**src/rtl/ram_access_scheduler.sv**
```systemverilog
// ram_access_scheduler
//   Front-end for the car-park record RAM. Two record producers share the
//   RAM write port under round-robin arbitration and fill a circular log.
//   One query client reads arbitrary slots through a req/ack/valid handshake.
//   This block is the only driver of the RAM enables.
//
//   Write FSM
//   state   | meaning
//   W_IDLE  | waiting for a producer; Ready offered to the granted port
//   W_ISSUE | RamWrEnable pulse; pointer and count advance on exit
//
//   Read FSM
//   state   | meaning
//   R_IDLE  | waiting for a query; RdAck offered when the read port is free
//   R_ISSUE | RamRdEnable pulse
//   R_WAIT  | latency down-counter runs; RdOut captured at terminal count
//
// Ports
//   Clock, Reset             system clock, async active-low reset
//   Req0*/Req1*              producer valid/data in, ready out
//   RdReq/RdAddr/RdAck       query request, address, acceptance
//   RdValid/RdOut            query result pulse and held data
//   RamWr*/RamAddressWR      RAM write port (enable, data, address, busy)
//   RamRd*/RamAddressRD      RAM read port (enable, data, address, busy)
//   WrPtr/Count/Full         log status
//   Overflow                 sticky: a log entry has been overwritten
module ram_access_scheduler #(
    parameter int ADDR_W     = 7,
    parameter int DATA_W     = 40,
    parameter int DEPTH      = 128,
    parameter int RD_LATENCY = 1
) (
    input  logic              Clock,
    input  logic              Reset,
    input  logic              Req0Valid,
    input  logic [DATA_W-1:0] Req0Data,
    output logic              Req0Ready,
    input  logic              Req1Valid,
    input  logic [DATA_W-1:0] Req1Data,
    output logic              Req1Ready,
    input  logic              RdReq,
    input  logic [ADDR_W-1:0] RdAddr,
    output logic              RdAck,
    output logic              RdValid,
    output logic [DATA_W-1:0] RdOut,
    output logic              RamWrEnable,
    output logic [DATA_W-1:0] RamWrData,
    output logic [ADDR_W-1:0] RamAddressWR,
    input  logic              RamBusyWR,
    output logic              RamRdEnable,
    output logic [ADDR_W-1:0] RamAddressRD,
    input  logic [DATA_W-1:0] RamRdData,
    input  logic              RamBusyRD,
    output logic [ADDR_W-1:0] WrPtr,
    output logic [ADDR_W:0]   Count,
    output logic              Full,
    output logic              Overflow
);

    localparam logic [ADDR_W:0] FULL_COUNT = (ADDR_W+1)'(DEPTH);
    localparam logic [1:0]      LAT_LOAD   = 2'(RD_LATENCY);

    typedef enum logic {W_IDLE, W_ISSUE} w_state_t;
    typedef enum logic [1:0] {R_IDLE, R_ISSUE, R_WAIT} r_state_t;

    w_state_t   w_state, w_state_nxt;
    r_state_t   r_state, r_state_nxt;
    logic       last_grant;
    logic       grant;
    logic       grant_any;
    logic       wr_accept;
    logic [1:0] lat_cnt;
    logic       lat_done;

    // grant: 1 selects port 1. On a tie the port not served last wins.
    always_comb begin
        grant_any = Req0Valid | Req1Valid;
        if (Req0Valid && Req1Valid) begin
            grant = ~last_grant;
        end else begin
            grant = Req1Valid;
        end
    end

    // Write FSM next state / handshake. Ready is gated by Reset so that all
    // outputs read 0 while reset is held, even with producers still valid.
    always_comb begin
        w_state_nxt = w_state;
        Req0Ready   = 1'b0;
        Req1Ready   = 1'b0;
        wr_accept   = 1'b0;
        case (w_state)
            W_IDLE: begin
                if (Reset && !RamBusyWR && grant_any) begin
                    Req0Ready   = ~grant;
                    Req1Ready   = grant;
                    wr_accept   = 1'b1;
                    w_state_nxt = W_ISSUE;
                end
            end
            W_ISSUE: w_state_nxt = W_IDLE;
            default: w_state_nxt = W_IDLE;
        endcase
    end

    always_ff @(posedge Clock or negedge Reset) begin
        if (!Reset) begin
            w_state      <= W_IDLE;
            last_grant   <= 1'b1;
            RamWrEnable  <= 1'b0;
            RamWrData    <= '0;
            RamAddressWR <= '0;
            WrPtr        <= '0;
            Count        <= '0;
            Full         <= 1'b0;
            Overflow     <= 1'b0;
        end else begin
            w_state     <= w_state_nxt;
            RamWrEnable <= wr_accept;
            if (wr_accept) begin
                RamWrData    <= grant ? Req1Data : Req0Data;
                RamAddressWR <= WrPtr;
                last_grant   <= grant;
            end
            if (w_state == W_ISSUE) begin
                // DEPTH is a power of two, so the pointer wraps naturally
                WrPtr <= WrPtr + 1'b1;
                if (Count == FULL_COUNT) begin
                    Overflow <= 1'b1;
                end else begin
                    Count <= Count + 1'b1;
                    Full  <= ((Count + 1'b1) == FULL_COUNT);
                end
            end
        end
    end

    assign lat_done = (lat_cnt == 2'd0);

    always_comb begin
        r_state_nxt = r_state;
        RdAck       = 1'b0;
        case (r_state)
            R_IDLE: begin
                if (Reset && RdReq && !RamBusyRD) begin
                    RdAck       = 1'b1;
                    r_state_nxt = R_ISSUE;
                end
            end
            R_ISSUE: r_state_nxt = R_WAIT;
            R_WAIT:  if (lat_done) r_state_nxt = R_IDLE;
            default: r_state_nxt = R_IDLE;
        endcase
    end

    always_ff @(posedge Clock or negedge Reset) begin
        if (!Reset) begin
            r_state      <= R_IDLE;
            RamRdEnable  <= 1'b0;
            RamAddressRD <= '0;
            lat_cnt      <= 2'd0;
            RdValid      <= 1'b0;
            RdOut        <= '0;
        end else begin
            r_state     <= r_state_nxt;
            RamRdEnable <= RdAck;
            RdValid     <= 1'b0;
            if (RdAck) begin
                RamAddressRD <= RdAddr;
            end
            // Counter is loaded with the full latency on entry to R_WAIT and
            // the capture happens one edge after it reaches zero, which gives
            // the RAM RD_LATENCY cycles after the enable is sampled.
            if (r_state == R_ISSUE) begin
                lat_cnt <= LAT_LOAD;
            end else if (r_state == R_WAIT) begin
                if (lat_done) begin
                    RdOut   <= RamRdData;
                    RdValid <= 1'b1;
                end else begin
                    lat_cnt <= lat_cnt - 1'b1;
                end
            end
        end
    end

endmodule

```
**config.mk**
```make
export PLATFORM = asap7
export DESIGN_NAME = ram_access_scheduler
export DESIGN_NICKNAME = d
export VERILOG_FILES = /design/src/rtl/ram_access_scheduler.sv
export SDC_FILE = /design/constraint.sdc
export NUM_CORES = 1
export LEC_CHECK = 0
export BUFFER_PORTS_ARGS = -buffer_cell BUFx2_ASAP7_75t_R
export CAP_MARGIN = 20
export CELL_PAD_IN_SITES_DETAIL_PLACEMENT = 0
export CELL_PAD_IN_SITES_GLOBAL_PLACEMENT = 1
export CORE_ASPECT_RATIO = 0.6
export CORE_UTILIZATION = 30
export CORNER = TC
export CTS_BUF_LIST = BUFx8_ASAP7_75t_R
export CTS_CLUSTER_SIZE = 25
export DETAILED_ROUTE_END_ITERATION = 16
export PLACE_DENSITY = 0.71
export SYNTH_ARGS = -nofsm -noshare
export SYNTH_HDL_FRONTEND = slang
export SYNTH_SLANG_ARGS = --single-unit
export TNS_END_PERCENT = 50
```
**constraint.sdc**
```tcl
# times in ps, capacitances in fF
create_clock -name Clock -period 230 [get_ports Clock]
set_input_delay 23 -clock Clock [delete_from_list [all_inputs] [get_ports Clock]]
set_output_delay 23 -clock Clock [all_outputs]
set_load 5 [all_outputs]
```
==> impl_metrics.csv <==
group,metric,value,unit
timing,final.min_clock_period,257,ps
layout,final_net_count,1207,
place,io_buffer_count,250,
setup_path,crit_end_element,"primary output",
timing,grt_setup_unrepaired,"yes",
timing,report.final.setup_viol,58,
setup_path,crit_type,"flop to primary output",
yosys,synth_xor_area_share,2.40,%
clocking,htree_levels,4,
yosys,synth-compound-area-share,17.6,%
clocking,insertion_delay,62,ps
layout,multiInputGateArea,23.0,um2
run,cap_viol_max_count,0,
timing,setup_tns,-872,ps
yosys,syn_inst,466,
route,detail_route.wl_per_cell,1.90,um
die,die_h,14.2,um
clocking,cts_num_sinks,119,
die,die_outline_area,319,um2
yosys,syn_std_cell_area,74.8,um2
outcome,run_status,"finished, violations left",
route,wirelength,2230,um
timing,fmax,3890,MHz
clocking,ctsLongestPathBuffers,2,
layout,post_route_cells_drive_above_1_share,56.4,%
yosys,synth_top_flop_cell,"DFFASRHQNx1_ASAP7_75t_R",
yosys,synth-simple-area-share,9.62,%
yosys,synth_fa_ha_area_share,0.175,%
outcome,failed_checks,"setup timing",
layout,antenna_cells_inserted,0,
power,vdd.ir_drop.worst,0.00744,V
route,route.detailed.vias_per_inst,5.90,
timing,final_critical_path_setup_slack,-26.8,ps
global_route,wire_length_of_the_first_global_routing_pass,3310,um
global_route,total_routing_usage_reported_by_global_routing,8.33,%
place,gp_routability_congestion,0.562,
yosys,synth_area_leader_cell,"DFFASRHQNx1_ASAP7_75t_R",
route,postRouteAntennaNets,0,
global_route,overflow,0,
yosys,total_of_warnings_raised_by_yosys,1,
clocking,cts_tree,"done",
yosys,synth_comb_area_leader,"compound AO/OA/AOI/OAI gates",
die,placementRows,45,
place,dpl.hpwl,1540,um
setup_path,crit_fanout,3,
timing,hold_viol,0,
yosys,synth_async_sr_flop_share,100,%
setup_path,cp.arrival,234,ps
timing,finalMaxSlewViolations,0,
yosys,post_synth_main_area_contributors,"DFFASRHQNx1_ASAP7_75t_R 60%, AO222x2_ASAP7_75t_R 9.4%, INVx1_ASAP7_75t_R 7.1%",
die,die_w,22.4,um
power,total_power,2720,uW
die,effective_utilization_at_floorplan,30.3,%
die,ios,251,
layout,layout-area-overhead-vs-synth,66.7,%
yosys,synth_top_cell_area_share,60.3,%
setup_path,worstPathRequired,207,ps
timing,timing.slew.headroom,22.6,%
route,drt_iter0_markers,152,
route,detail_route.drc_violations,0,
yosys,postSynthRegisterBits,119,
power,static-leakage-power,0.0936,uW
timing,worst_pin_slew,248,ps
layout,filler_cell_count,1259,
die,design.core.area,247,um2
global_route,grt_max_degree,68,
global_route,grt_pass1_vias,6390,
hold_path,hold_path_class,"input port to flop",
timing,final.period_utilization,112,%
timing,clock_skew,3.92,ps
clocking,clk_pin_slew,15,ps
route,drt_pre_antenna_iters,3,
yosys,ys_types,27,
clocking,clockRootBuffer,"BUFx8_ASAP7_75t_R",
yosys,proportion_of_synthesized_chip_area_in_sequential_cells,60.3,%
power,power_per_cell_area,21800,nW/um2
setup_path,critPathLaunchType,"flop",
yosys,average_size_of_a_mapped_cell,0.161,um2
route,vias,6931,
clocking,numCtsBuffers,17,
layout,footprint_of_the_flip_flops_and_latches,45.1,um2
[synthesized netlist by cell type (2+ instances only)]
cell type                count
AO21x1_ASAP7_75t_R          50
OA21x2_ASAP7_75t_R          11
XNOR2x2_ASAP7_75t_R          8
OA211x2_ASAP7_75t_R          2
AND5x1_ASAP7_75t_R           3
AND4x1_ASAP7_75t_R           2
AND2x2_ASAP7_75t_R           3
NOR2x1_ASAP7_75t_R          50
OAI21x1_ASAP7_75t_R          3
NAND2x1_ASAP7_75t_R          8
XNOR2x1_ASAP7_75t_R          2
OR4x2_ASAP7_75t_R            3
BUFx2_ASAP7_75t_R           18
BUFx3_ASAP7_75t_R            6
INVx1_ASAP7_75t_R          122
OR3x1_ASAP7_75t_R            7
AO222x2_ASAP7_75t_R         40
DFFASRHQNx1_ASAP7_75t_R    119
[critical path, stage by stage, from the launching register on]
cell and delay, ps:
DFFASRHQNx1_ASAP7_75t_R 66, NAND2x1_ASAP7_75t_R 14, OR3x2_ASAP7_75t_R 41, NOR2x2_ASAP7_75t_R 14, BUFx6f_ASAP7_75t_R 18, BUFx6f_ASAP7_75t_R 18
[state kept, by name, summed over array words and instances, names as in the netlist]
name,count
RdValid,1
RamRdEnable,1
RdOut,40
RamAddressWR,7
RamWrData,40
Count,8
lat_cnt,2
r_state,2
RamAddressRD,7
Full,1
RamWrEnable,1
last_grant,1
Overflow,1
WrPtr,7
[cell families after synthesis]
| kind of cell | Yosys count |
|---|---|
| buffers and inverters | 148 |
| adders and majority gates | 1 |
| other | 1 |
| DFF | 119 |
| xor gates and xnor gates | 11 |
| AOI/OAI and AO/OA | 107 |
| and+or+nand+nor | 79 |
[path summary, 6_finish.rpt]
| kind | start | slack (ps) | cells past startpoint | to |
|---|---|---|---|---|
| max | RamWrEnable | -27 | 5 | Req0Ready |
| min | Req0Data[38] | 4 | 3 | RamWrData[38] |
| max reg2reg | RamWrEnable | -24 | 6 | WrPtr[6] |
| min reg2reg | lat_cnt[1] | 62 | 1 | lat_cnt[0] |
| max in group asynchronous | Reset | 111 | 4 | RamWrData[35] |
| min in group asynchronous | Reset | 14 | 3 | RamAddressWR[4] |
[where the power goes]
part           switching (uW)  internal (uW)  total, uW
clock network             241            307        549
logic                     700            541       1240
registers                 118            807        925
total                    1060           1660       2720
[metrics by stage]
step / setup WS (ps) / util (%) / cells / hold slack (ps) / instance area [um2]
floorplan: -28.2 / - / 584 / -3.67 / 80.1
global placement: -13.5 / 41.4 / 933 / 47.7 / 102
detailed placement: -14.3 / 41.4 / 933 / 47.9 / 102
CTS: -28.2 / 49.2 / 1156 / 0.0655 / 122
global route: -35.3 / 50.5 / 1175 / 0.0411 / 125
finish: -26.8 / 50.5 / 1175 / 3.52 / 125
[repair_timing]
item                                   CTS  global route
setup endpoints to repair               55            77
hold buffers                           181            12
endpoints found under the hold margin  101            12
resized for setup                       31            40
pin swaps                                7            18
setup buffers                            9             5
cloned                                   2             3
[final cells by class]
cell class,count,share of cell area [%]
Tie cell,119,4.17
Clock inverter,11,0.572
Tap cell,90,2.10
Multi-Input combinational cell,198,18.5
Timing Repair Buffer,495,31.3
Inverter,123,4.42
Clock buffer,20,2.80
Sequential cell,119,36.1
[cell usage in the layout (no fill, tap or decap), drive strengths merged]
master,synthesis,routed
OR4,3,3
AND5,3,3
BUF,25,515
XOR2,1,1
NOR2,51,51
OR3,7,7
XNOR2,10,10
OA211,2,2
NAND2,8,8
AO222,40,40
AND2,3,3
TIEHI,1,119
OAI21,3,3
OA21,11,11
DFFASRHQN,119,119
MAJ,1,1
AND4,3,3
OR2,1,1
INV,123,134
AO21,51,51
[metal layers]
layer	vias to the layer above	wire length (um)	track usage, %
M1	2609	-	-
M2	3608	868	19.4
M3	549	896	13.7
M4	165	332	5.42
M5	0	130	2.83
M6	0	0	0
M7	-	0	0
Note: power is estimated with default switching activity, not from simulation.
